--- config.mk ---
export PLATFORM = ihp-sg13g2
export DESIGN_NAME = pipeline_hazard_ctrl
export DESIGN_NICKNAME = d
export VERILOG_FILES = /design/src/rtl/pipeline_hazard_ctrl.sv
export SDC_FILE = /design/constraint.sdc
export NUM_CORES = 1
export LEC_CHECK = 0
export ABC_AREA = 1
export ABC_CLOCK_PERIOD_IN_PS = 4270
export BUFFER_PORTS_ARGS = -buffer_cell sg13g2_buf_2
export CAP_MARGIN = 0
export CORE_ASPECT_RATIO = 0.9
export CORE_MARGIN = 30
export CORE_UTILIZATION = 39
export DETAILED_ROUTE_END_ITERATION = 12
export GPL_TIMING_DRIVEN = 0
export MAX_ROUTING_LAYER = Metal4
export SLEW_MARGIN = 0
export SYNTH_ARGS = -nofsm -noshare
export SYNTH_HDL_FRONTEND = slang
export SYNTH_SLANG_ARGS = --single-unit
export TNS_END_PERCENT = 100
--- constraint.sdc ---
create_clock -name clk -period 4.27 [get_ports clk]
set_input_delay 0.2135 -clock clk [delete_from_list [all_inputs] [get_ports clk]]
set_output_delay 0.2135 -clock clk [all_outputs]
set_load 0.01 [all_outputs]
--- src/rtl/pipeline_hazard_ctrl.sv ---
`default_nettype none
// +--------------------------------------------------------------------------+
// | pipeline_hazard_ctrl: stage enables/flushes, Exec forwarding selects,    |
// | data-memory timeout and stall counting. Option: PIPELINE_FORWARDING_EN.  |
// | Revision: 1.0                                                            |
// +--------------------------------------------------------------------------+
module pipeline_hazard_ctrl #(
    parameter int REG_ADDR_W  = 5,
    parameter int MEM_TIMEOUT = 16,
    parameter int PERF_CNT_W  = 32
) (
    input  logic                  clk,
    input  logic                  rstn,
    input  logic [REG_ADDR_W-1:0] id_rs1,
    input  logic [REG_ADDR_W-1:0] id_rs2,
    input  logic                  id_use_rs1,
    input  logic                  id_use_rs2,
    input  logic [REG_ADDR_W-1:0] ex_rd,
    input  logic                  ex_reg_write,
    input  logic                  ex_mem_read,
    input  logic [REG_ADDR_W-1:0] mem_rd,
    input  logic                  mem_reg_write,
    input  logic                  branch_taken,
    input  logic                  dmem_req,
    input  logic                  dmem_ready,
    output logic                  pc_en,
    output logic                  if_id_en,
    output logic                  id_ex_en,
    output logic                  ex_mem_en,
    output logic                  mem_wb_en,
    output logic                  if_id_flush,
    output logic                  id_ex_flush,
    output logic                  ex_mem_flush,
    output logic                  mem_wb_flush,
    output logic [1:0]            fwd_a,
    output logic [1:0]            fwd_b,
    output logic                  mem_err,
    output logic [PERF_CNT_W-1:0] stall_cycles
);

    typedef enum logic [1:0] {
        ST_RUN      = 2'd0,
        ST_MEM_WAIT = 2'd1,
        ST_ERROR    = 2'd2
    } state_t;

    localparam logic [7:0] TIMEOUT_C = 8'(MEM_TIMEOUT);

    state_t                state_q, state_d;
    logic [7:0]            wait_cnt_q, wait_cnt_d;
    logic [PERF_CNT_W-1:0] stall_cnt_q, stall_cnt_d;

    logic ex_hit_rs1, ex_hit_rs2, mem_hit_rs1, mem_hit_rs2;
    logic data_stall;
    logic run_eval;

    // x0 is hardwired to zero, so it never carries a dependency.
    assign ex_hit_rs1  = ex_reg_write  && id_use_rs1 && (ex_rd  == id_rs1) && (ex_rd  != '0);
    assign ex_hit_rs2  = ex_reg_write  && id_use_rs2 && (ex_rd  == id_rs2) && (ex_rd  != '0);
    assign mem_hit_rs1 = mem_reg_write && id_use_rs1 && (mem_rd == id_rs1) && (mem_rd != '0);
    assign mem_hit_rs2 = mem_reg_write && id_use_rs2 && (mem_rd == id_rs2) && (mem_rd != '0);

`ifdef PIPELINE_FORWARDING_EN
    assign data_stall = ex_mem_read && (ex_hit_rs1 || ex_hit_rs2);
`else
    assign data_stall = ex_hit_rs1 || ex_hit_rs2 || mem_hit_rs1 || mem_hit_rs2;
    logic unused_nofwd;
    assign unused_nofwd = ex_mem_read;
`endif

    always_comb begin
        state_d      = state_q;
        wait_cnt_d   = wait_cnt_q;
        run_eval     = 1'b0;
        pc_en        = 1'b1;
        if_id_en     = 1'b1;
        id_ex_en     = 1'b1;
        ex_mem_en    = 1'b1;
        mem_wb_en    = 1'b1;
        if_id_flush  = 1'b0;
        id_ex_flush  = 1'b0;
        ex_mem_flush = 1'b0;
        mem_wb_flush = 1'b0;

        case (state_q)
            ST_RUN: run_eval = 1'b1;
            ST_MEM_WAIT: begin
                if (dmem_ready) begin
                    // Access completes: the pipeline moves this very cycle.
                    run_eval   = 1'b1;
                    state_d    = ST_RUN;
                    wait_cnt_d = 8'd0;
                end else begin
                    {pc_en, if_id_en, id_ex_en, ex_mem_en, mem_wb_en} = 5'b00000;
                    mem_wb_flush = 1'b1;
                    if (wait_cnt_q >= TIMEOUT_C) begin
                        state_d = ST_ERROR;
                    end else begin
                        wait_cnt_d = wait_cnt_q + 8'd1;
                    end
                end
            end
            ST_ERROR: begin
                {pc_en, if_id_en, id_ex_en, ex_mem_en, mem_wb_en} = 5'b00000;
            end
            default: state_d = ST_RUN;
        endcase

        if (run_eval) begin
            if (dmem_req && !dmem_ready) begin
                {pc_en, if_id_en, id_ex_en, ex_mem_en, mem_wb_en} = 5'b00000;
                mem_wb_flush = 1'b1;
                state_d      = ST_MEM_WAIT;
                wait_cnt_d   = 8'd1;
            end else if (branch_taken) begin
                if_id_flush  = 1'b1;
                id_ex_flush  = 1'b1;
                ex_mem_flush = 1'b1;
            end else if (data_stall) begin
                pc_en       = 1'b0;
                if_id_en    = 1'b0;
                id_ex_flush = 1'b1;
            end
        end
    end

    always_comb begin
        stall_cnt_d = stall_cnt_q;
        if (!pc_en && !(&stall_cnt_q)) begin
            stall_cnt_d = stall_cnt_q + 1'b1;
        end
    end

    always_ff @(posedge clk or negedge rstn) begin
        if (!rstn) begin
            state_q     <= ST_RUN;
            wait_cnt_q  <= 8'd0;
            stall_cnt_q <= '0;
        end else begin
            state_q     <= state_d;
            wait_cnt_q  <= wait_cnt_d;
            stall_cnt_q <= stall_cnt_d;
        end
    end

    assign mem_err      = (state_q == ST_ERROR);
    assign stall_cycles = stall_cnt_q;

`ifdef PIPELINE_FORWARDING_EN
    logic [1:0] fwd_a_q, fwd_a_d, fwd_b_q, fwd_b_d;
    logic [1:0] sel_a, sel_b;

    // A load in Exec has no data yet, so it never selects the Mem-stage path.
    always_comb begin
        sel_a = 2'b00;
        if (ex_hit_rs1 && !ex_mem_read) begin
            sel_a = 2'b10;
        end else if (mem_hit_rs1) begin
            sel_a = 2'b01;
        end
        sel_b = 2'b00;
        if (ex_hit_rs2 && !ex_mem_read) begin
            sel_b = 2'b10;
        end else if (mem_hit_rs2) begin
            sel_b = 2'b01;
        end
        fwd_a_d = fwd_a_q;
        fwd_b_d = fwd_b_q;
        if (id_ex_flush) begin
            fwd_a_d = 2'b00;
            fwd_b_d = 2'b00;
        end else if (id_ex_en) begin
            fwd_a_d = sel_a;
            fwd_b_d = sel_b;
        end
    end

    always_ff @(posedge clk or negedge rstn) begin
        if (!rstn) begin
            fwd_a_q <= 2'b00;
            fwd_b_q <= 2'b00;
        end else begin
            fwd_a_q <= fwd_a_d;
            fwd_b_q <= fwd_b_d;
        end
    end

    assign fwd_a = fwd_a_q;
    assign fwd_b = fwd_b_q;
`else
    assign fwd_a = 2'b00;
    assign fwd_b = 2'b00;
`endif

endmodule
`default_nettype wire

# After elaboration in Yosys (flattened, before gate mapping)

Cells that the tools add are included.

Register bits: 42
Output and inout port bits: 46
Logic and storage cells: 67

Add/subtract/negate cells: 2
Order comparisons: 1
Equal/unequal tests: 6
Multiplexer cells: 30
Reduce and logical (&&, ||, !) cells: 25

Operators with widths:

| cell                                                                   | number |
|---|---|
| 8-bit two-way mux                                                      | 5 |
| 32-bit by 1-bit adder with 32-bit output (second input constant)       | 1 |
| 32-bit AND reduction                                                   | 1 |
| 5-bit == test                                                          | 4 |
| 1-bit two-way mux                                                      | 18 |
| 1-bit logical AND                                                      | 14 |
| 5-bit nonzero test                                                     | 2 |
| 8-bit by 1-bit adder with 8-bit output (second input constant)         | 1 |
| 8-bit by 5-bit >= comparator with 1-bit output (second input constant) | 1 |
| 2-bit two-way mux                                                      | 4 |
| 1-bit one-hot mux with 2 select lines                                  | 2 |
| 2-bit one-hot mux with 2 select lines                                  | 1 |
| 1-bit zero test                                                        | 3 |
| 1-bit logical OR                                                       | 3 |
| 2-bit by 1-bit == test with 1-bit output (second input constant)       | 1 |
| 2-bit == test (second input constant)                                  | 1 |
| 2-bit zero test                                                        | 1 |
| 2-bit OR reduction                                                     | 1 |

# Depth between registers and ports, before layout

Gate-level depths: netlist (run 1).

Word-level depth: 12
Gate-level depth with buffers: 15
Gate-level depth less buffers: 15

# Least setup slack after synthesis (run 1)

Ideal clock, no wire load.

Path type: register -> register
From: register stall_cnt_q[0], in the netlist stall_cycles[0]
To: register stall_cnt_q[25], in the netlist stall_cycles[25]
Setup time: 0.119 ns
Arrival time: 1.893 ns
Required time: 4.151 ns
Slack: 2.258 ns
Stages on the path, launching flop included: 16
Buffers on the path: 0
Path through: dfrbpq_1 > nand2_2 > nor3_2 > nand4_1 > nor3_2 > nand4_1 > nor3_2 > nand4_1 > nor3_2 > nand3_1 > nor2_2 > nand3_1 > nand2_1 > nand2_1 > nand2_1 > nand2_1

Cells in the longest elaborated chain, start to end: 3
Elaborated cells on any way between the ends: 4
Those cells by class: add/sub (1); reduce/logical (3)

RTL lines:

| what                                                                             | line | RTL |
|---|---|---|
| start: declaration                                                               | 51   | `logic [PERF_CNT_W-1:0] stall_cnt_q, stall_cnt_d;` |
| start signal: assignment                                                         | 142  | `stall_cnt_q <= stall_cnt_d;` |
| branches (longest 3 deep; another with 32-bit by 1-bit adder with 32-bit output) | n/a  |  |

Parallel ways; which one is timed is not known.
A chain may end at the register's enable or synchronous reset.

# Final worst setup path (run 1)

From: register stall_cnt_q[1], in the netlist stall_cycles[1]
To: register stall_cnt_q[21], in the netlist stall_cycles[21]

Same word-level chain as after synthesis.

==> results of run 1 <==
## stage by stage
stage / utilization [%] / setup WS (ns) / total power [mW] / instance area [um^2] / instances
floorplan: - / 2.26 / 0.646 / 4840 / 369
detailed placement: 46.8 / 1.61 / 0.706 / 5570 / 452
global placement: 46.0 / 1.86 / 0.697 / 5480 / 439
global route: 48.2 / 1.23 / 0.911 / 5740 / 467
finish: 48.2 / 1.57 / 0.871 / 5740 / 467
CTS: 48.2 / 1.55 / 0.880 / 5740 / 467
## synth_stat cells, drive strengths merged
master	number	area share [%]
tielo	1	0.15
nand2b	3	0.56
and3	1	0.26
nand3	13	2.4
a221oi	4	1.2
or2	1	0.19
nor2b	9	1.7
a21o	2	0.53
a22oi	4	0.90
nor4	5	1.1
xnor2	17	5.1
inv	55	6.2
xor2	9	2.7
nand2	109	16
o21ai	5	0.94
nor3	21	5.0
nand3b	1	0.26
buf	13	2.2
and4	1	0.30
dfrbpq	42	43
and2	2	0.38
nor2	26	4.0
a21oi	8	1.5
nand4	14	3.2
## worst paths after layout
path / endpoint / from / slack [ns] / depth (start not counted)
worst min-delay path: state_q[1] / dmem_ready / 0.23 / 3
min in group asynchronous: stall_cycles[19] / rstn / 0.31 / 2
worst max-delay path: stall_cycles[21] / stall_cycles[1] / 1.57 / 17
worst max register to register: stall_cycles[21] / stall_cycles[1] / 1.57 / 17
worst min register to register: wait_cnt_q[6] / wait_cnt_q[6] / 0.28 / 1
max in group asynchronous: stall_cycles[17] / rstn / 3.36 / 4
## worst max-delay path, cell delays in order (launching register included)
cell and delay, ns:
dfrbpq_1 0.25, nand3_1 0.16, nor3_2 0.17, nand4_1 0.25, nor3_2 0.21, nand4_1 0.14, nor3_1 0.15, nand4_1 0.13
nor3_1 0.11, nand4_1 0.18, nor3_1 0.17, nor2b_1 0.06, buf_4 0.08, buf_1 0.14, buf_2 0.12, buf_1 0.16
nand2_1 0.06, nand2_1 0.05
## power by group
part / switching, mW / internal (mW)
clock: 0.0919 / 0.0816
combinational: 0.0690 / 0.0519
sequential: 0.0181 / 0.558
total: 0.179 / 0.692
## final cells by class
class	instances	area (um^2)	area share [%]
repair buffers	83	729	12.7
inverters	55	301	5.25
plain buffers	13	105	1.83
clock inverters	6	32.7	0.569
clock buffers	9	131	2.28
multi-input cells	255	2350	41.0
tie cells	4	29.0	0.506
flip-flops and latches	42	2060	35.9
## per-layer routing
layer | GRT usage, % | vias to the layer above
Metal4 | 0.0311 | 0
Metal3 | 8.10 | 44
Metal2 | 12.7 | 1088
Metal5 | - | -
Metal1 | - | 1383
## sequential cells by signal (all words and copies together) (netlist names)
signal / count
stall_cycles: 32
wait_cnt_q: 8
state_q: 2
## kinds of logic after synthesis
family,synth area share (%)
flip-flops,42.7
buffers and inverters,8.43
XOR/XNOR,7.83
AO/OA/AOI/OAI,5.08
AND/OR/NAND/NOR,35.9
other,0.150
==> results.cfg, run 1 <==
[critical_path]
arrival_ns = 2.82
critPathRequiredTime_ns = 4.39
critical_path_class = register to register
startpoint_type = register
cp_max_fo = 8
end_kind = register

[clock_network]
cts_buffer_depth = 2
cts_root_buf = buf_4
clk_latency_ns = 0.23
cts_tree = built
path_clk_slew_ns = 0.05
cts_setup_buffers = 0
cts_resized = 0
htreeDepth = 3
clkSinkCount = 42
numCtsBuffers = 9
ctsHoldBuffers = 0

[pwr]
max-vdd-ir-drop_uv = 1380
p_per_area_nw_per_um2 = 152
p_leak_nw = 403

[final_layout]
layout_commonest_cell = nand2_1
final_cell_mix = nand2_1, buf_2, inv_1
fillerInstances = 749
drive_gt1_share_pct = 19.7
diodes = 0
syn_to_final_growth_pct = 19.0
fin_nets = 493

[place]
io_buffers = 70
hpwlAfterDp_um = 8870
gp_congestion = 0.622

[timing]
drv_fanout = 0
relSlewSlack_pct = 88.7
rsz0062_at_grt = no
tightest_slew_ns = 0.284
hold_viol = 0
hold-worst-slack_ns = 0.231
period_share_pct = 63.3
clock_skew_ns = 0.00878
maxSlewViolCount = 0
fin_crit_ns = 2.70
clock.fmax_mhz = 370
setup_viol = 0
setup_tns_ns = 0

[synth]
yosysUniqueCellTypes = 30
yosys_warnings = 1
yosys_register_bits = 42
synth_cells = 366
ys_seq_area_share_pct = 42.7
syn-cell-area_um2 = 4820
syn_avg_cell_area_um2 = 13.2

[global_routing]
grt_overflow_total = 0
grt_pass1_wl_um = 16500
grt_max_degree = 9
antenna_found_initial = 0
first_global_vias = 2599
grt_use_total_pct = 7.04

[floorplan]
nWellTaps = 0
die_h_um = 165
dieArea_um2 = 29300
die_w_um = 177
initial_core_util_pct = 40.5
fp.coreArea_um2 = 11900
row_count = 27
ioPinCount = 76

[route]
ant_nets = 0
dr_wl_metal4_um = 197
drtIter0Drc = 112
vias = 2515
routedWlPerCell_um = 23.0
top_layer_used = Metal4
viasPerCell = 5.39
wl_um = 10800
dr.pass1.iters = 5
metal2Wirelength_um = 5930
drc_errors = 0
metal3_length_um = 4640

[outcome]
outcome = finished, final reports clean

[job]
maxCapViolCount = 0

[min_path]
hp-class = primary input to register
(Power assumes the default switching activity.)
==> run 2: changes to the inputs <==
- ABC_CLOCK_PERIOD_IN_PS: 4270 -> 2550
- clock period: 4.27 -> 2.55 ns (I/O delays scaled with it)
==> results.cfg, run 2 (synthesis gave the netlist of run 1 again) <==
[critical_path]
end_kind = register
worstReg2RegEnd = stall_cycles[11]
critPathBufInv = 2
crit_slowest_cell = dfrbpq_2
cp_top_family = simple AND/OR/NAND/NOR gates
path_cells = nand2_2 > nor3_2 > nand4_1 > nor3_2 > nand4_1 > nor3_1 > nand4_1 > nor3_1 > nand4_1 > nor3_1 > nand2_1 > nand2_2 > buf_1 > buf_2 > nand2_1 > nand2_1
crit_path_max_incr_delay_ns = 0.22
rr_worst_depth = 16
arrival_ns = 2.46
r2r_start = stall_cycles[1]
startpoint_type = register
crit_top_cell = nand4_1
critical_path_class = register to register
ff2ff_setup_slack_ns = 0.20
critPathRequiredTime_ns = 2.67
cp_max_fo = 8

[final_layout]
layout_commonest_cell = nand2_1
multi_input_area_um2 = 2370
final_util_pct = 49.1
drive_gt1_share_pct = 21.8
fillerInstances = 750
final_cell_mix = nand2_1, buf_2, inv_1
largest_reg_flops = 32
syn_to_final_growth_pct = 21.3
diodes = 0
fin_nets = 503
seq_area_um2 = 2060
final_area_um2 = 5850
layout.cells.non_filler = 477

[floorplan]
ioPinCount = 76
nWellTaps = 0
die_h_um = 165
fp.coreArea_um2 = 11900
initial_core_util_pct = 40.5
row_count = 27
dieArea_um2 = 29300
die_w_um = 177

[route]
metal2Wirelength_um = 6090
metal3_length_um = 4660
wl_um = 10900
dr_wl_metal4_um = 175
drc_errors = 0
ant_nets = 0
viasPerCell = 5.34
vias = 2549
dr.pass1.iters = 4
drtIter0Drc = 107
routedWlPerCell_um = 22.9

[clock_network]
cts_tree = built
path_clk_slew_ns = 0.05
clkSinkCount = 42
numCtsBuffers = 9
cts_root_buf = buf_4
htreeDepth = 3
cts_buffer_depth = 2
clk_latency_ns = 0.24

[timing]
clock_skew_ns = 0.0112
tightest_slew_ns = 0.284
period_share_pct = 92.1
maxSlewViolCount = 0
setup_viol = 0
clock.fmax_mhz = 426
fin_crit_ns = 2.35
drv_fanout = 0
setup_tns_ns = 0
hold_viol = 0
relSlewSlack_pct = 88.7

[global_routing]
grt_max_degree = 9
grt_pass1_wl_um = 16600
antenna_found_initial = 0
first_global_vias = 2614
grt_overflow_total = 0
grt_use_total_pct = 7.05

[min_path]
hold_end = state_q[1]
hp-start = dmem_ready
holdPathStages = 3
hp-class = primary input to register

[place]
hpwlAfterDp_um = 8870
placed_cell_area_um2 = 5570
gp_congestion = 0.622
dp_cells = 452
io_buffers = 70

[job]
maxCapViolCount = 0

[outcome]
outcome = finished, final reports clean

[pwr]
max-vdd-ir-drop_uv = 2330
p_leak_nw = 396
p_per_area_nw_per_um2 = 251
run 2: cell count changes in the layout (fill, tap and decap cells not counted), sizes merged:
| cell | previous run | this run |
|---|---|---|
| buf | 105 | 115 |
run 2: routing by layer:
metal	GRT usage (%)	vias up	part of all wire (%)
Metal1	-	1403	-
Metal2	12.7	1104	56
Metal5	-	-	0
Metal3	8.11	42	43
Metal4	0.0311	0	1.6
run 2: through the flow:
step | setup WS (ns) | power (mW) | hold WS, ns
2_1_floorplan | 0.538 | 1.08 | 0.225
3_3_place_gp | 0.142 | 1.17 | 0.266
3_5_place_dp | -0.113 | 1.18 | 0.269
4_1_cts | 0.00158 | 1.47 | 0.127
5_1_grt | -0.0168 | 1.53 | 0.120
6_report | 0.201 | 1.47 | 0.142
run 2: worst min-delay path: cells and delay by family:
family	cells	cell delay, ns
compound gates	1	0.11
buf+inv	1	0.06
simple gates	1	0.05
run 2: worst max-delay path by stage:
stage,cells past startpoint,end,slack [ns],startpoint
floorplan,15,stall_cycles[25],0.54,stall_cycles[0]
global placement,15,stall_cycles[11],0.14,stall_cycles[0]
detailed placement,17,stall_cycles[4],-0.11,stall_cycles[0]
CTS,18,stall_cycles[21],0.002,stall_cycles[1]
global route,18,stall_cycles[4],-0.02,stall_cycles[1]
finish,16,stall_cycles[11],0.20,stall_cycles[1]
run 2: final cells by class:
class	count	share of cell area (%)
Inverter	55	5.15
Clock buffer	9	2.23
Tie cell	4	0.496
Buffer	13	1.80
Sequential cell	42	35.3
Timing Repair Buffer	93	14.0
Multi-Input combinational cell	255	40.5
Clock inverter	6	0.558
run 2: report_power, final:
group          switching [mW]  internal (mW)
Sequential             0.0299          0.939
Combinational           0.117         0.0908
Clock                   0.157          0.137
Total                   0.303           1.17
run 2: timing repair:
action | CTS | global route
pin swaps | 2 | 5
gates resized for setup | 0 | 12
hold buffers | 0 | 0
setup endpoints to repair | 16 | 26
setup buffers | 4 | 6
gates cloned | 0 | 0
==> run 3: changes to the inputs <==
- ABC_AREA: 1 -> default
- CAP_MARGIN: 0 -> default
- CORE_MARGIN: 30 -> 20
==> results.cfg, run 3 <==
[timing]
period_share_pct = 75.3
tightest_slew_ns = 0.405
setup_viol = 0
clock_skew_ns = 0.00485
fin_crit_ns = 1.92
relSlewSlack_pct = 83.8
maxSlewViolCount = 0
clock.fmax_mhz = 521
rsz0062_at_grt = no
drv_fanout = 0
setup_tns_ns = 0
hold_viol = 0

[critical_path]
cp.depth = 7
worstReg2RegEnd = stall_cycles[30]
critPathRequiredTime_ns = 2.66
startpoint_type = register
critical_path_class = register to register
ff2ff_setup_slack_ns = 0.63
cp_max_fo = 7
r2r_start = stall_cycles[2]
critPathBufInv = 0
crit_slowest_cell = nand4_1
cp_top_family = simple AND/OR/NAND/NOR gates
rr_worst_depth = 7
arrival_ns = 2.04
path_cells = nand4_1 > nor3_2 > and4_1 > and4_1 > nand4_1 > or4_1 > mux2_1
crit_path_max_incr_delay_ns = 0.36
end_kind = register

[floorplan]
fp.coreArea_um2 = 10300
die_h_um = 138
initial_core_util_pct = 40.7
dieArea_um2 = 20700
row_count = 25
die_w_um = 149
ioPinCount = 76
nWellTaps = 0

[route]
wl_um = 8660
dr.pass1.iters = 4
routedWlPerCell_um = 24.8
ant_nets = 0
drc_errors = 0
drtIter0Drc = 82
vias = 1942
viasPerCell = 5.56

[final_layout]
final_util_pct = 49.4
final_cell_mix = buf_2, dfrbpq_1, xor2_1
syn_to_final_growth_pct = 21.3
fin_nets = 375
diodes = 0
layout_commonest_cell = buf_2
largest_reg_flops = 32
drive_gt1_share_pct = 23.2

[min_path]
hold_end = wait_cnt_q[0]
holdPathStages = 2
hp-class = primary input to register
hp-start = dmem_ready

[clock_network]
clkSinkCount = 42
clk_latency_ns = 0.23
cts_resized = 0
cts_root_buf = buf_4
ctsHoldBuffers = 0
cts_tree = built
htreeDepth = 3
numCtsBuffers = 9
cts_buffer_depth = 2
cts_setup_buffers = 0
path_clk_slew_ns = 0.04

[pwr]
max-vdd-ir-drop_uv = 2410
p_per_area_nw_per_um2 = 309
p_leak_nw = 340

[global_routing]
grt_pass1_wl_um = 13500
grt_use_total_pct = 8.22
first_global_vias = 2107
grt_max_degree = 9
grt_overflow_total = 0
antenna_found_initial = 0

[place]
gp_congestion = 0.641
io_buffers = 70
hpwlAfterDp_um = 7160

[synth]
syn-cell-area_um2 = 4190
yosys_register_bits = 42
yosys.area.top_type = dfrbpq_1
yosysUniqueCellTypes = 26
yosys_warnings = 1
synth_cells = 251
netlist.area_leader.share_pct = 49.0
ys_seq_area_share_pct = 49.0
ys.flop_type = dfrbpq_1
synth_area_leaders = dfrbpq_1, xor2_1, xnor2_1, nor3_1, nor2_1
syn_avg_cell_area_um2 = 16.7
yosysMostFrequentCell = dfrbpq_1
synth_commonest_cells = dfrbpq_1, xor2_1, nor2_1

[outcome]
outcome = finished, final reports clean

[job]
maxCapViolCount = 0
run 3: changes by cell type after synthesis, sizes merged, moves of 4 or more:
cell	before	now
inv	55	19
nand3	13	5
nor4	5	9
nand4	14	10
a221oi	4	0
nand2	109	13
xor2	9	35
run 3: worst max path at each step:
| stage | start | end |
|---|---|---|
| global route | stall_cycles[2] | stall_cycles[30] |
| detailed placement | stall_cycles[1] | stall_cycles[30] |
| floorplan | stall_cycles[2] | stall_cycles[30] |
| global placement | stall_cycles[2] | stall_cycles[30] |
| CTS | stall_cycles[2] | stall_cycles[30] |
| finish | stall_cycles[2] | stall_cycles[30] |
run 3: cell families (layout without fill, tap and decap cells):
logic type,after synthesis,after routing,synth area share (%)
compound gates,15,15,3.42
buf+inv,31,126,4.54
mux,1,1,0.433
xor+xnor,53,53,18.3
other cells,1,4,0.173
simple gates,108,108,24.0
flops,42,42,49.0
run 3: stage by stage:
stage / cell area (um^2) / hold WS, ns / instances / total power [mW] / worst slack, ns
after floorplan: 4220 / 0.209 / 254 / 1.17 / 0.917
after global placement: 4850 / 0.266 / 324 / 1.28 / 0.651
after detailed placement: 4920 / 0.270 / 334 / 1.30 / 0.629
after CTS: 5090 / 0.0743 / 349 / 1.58 / 0.619
after global routing: 5090 / 0.0689 / 349 / 1.64 / 0.496
final: 5090 / 0.0851 / 349 / 1.57 / 0.629
run 3: worst reg2reg max path: cells and delay by family (launching register included):
family,cells,stage delay [ns]
and+or+nand+nor,6,1.46
DFF,1,0.23
muxes,1,0.12
run 3: layout make-up:
type                            count  area, um^2
Inverter                           19         103
Clock buffer                        9         131
Timing Repair Buffer               80         708
Fill cell                         636        5210
Sequential cell                    42        2060
Tie cell                            4        29.0
Multi-Input combinational cell    177        1940
Buffer                             12        87.1
Clock inverter                      6        32.7
run 3: per-layer routing:
metal   vias up  wire (um)  track usage [%]
Metal1     1057          -                -
Metal2      863       5100             15.6
Metal3       22       3390             8.75
Metal4        0        172            0.220
Metal5        -          0                -
run 3: power by group:
| group | switching [mW] | internal (mW) |
|---|---|---|
| logic | 0.123 | 0.115 |
| registers | 0.0606 | 0.985 |
| clock network | 0.149 | 0.137 |
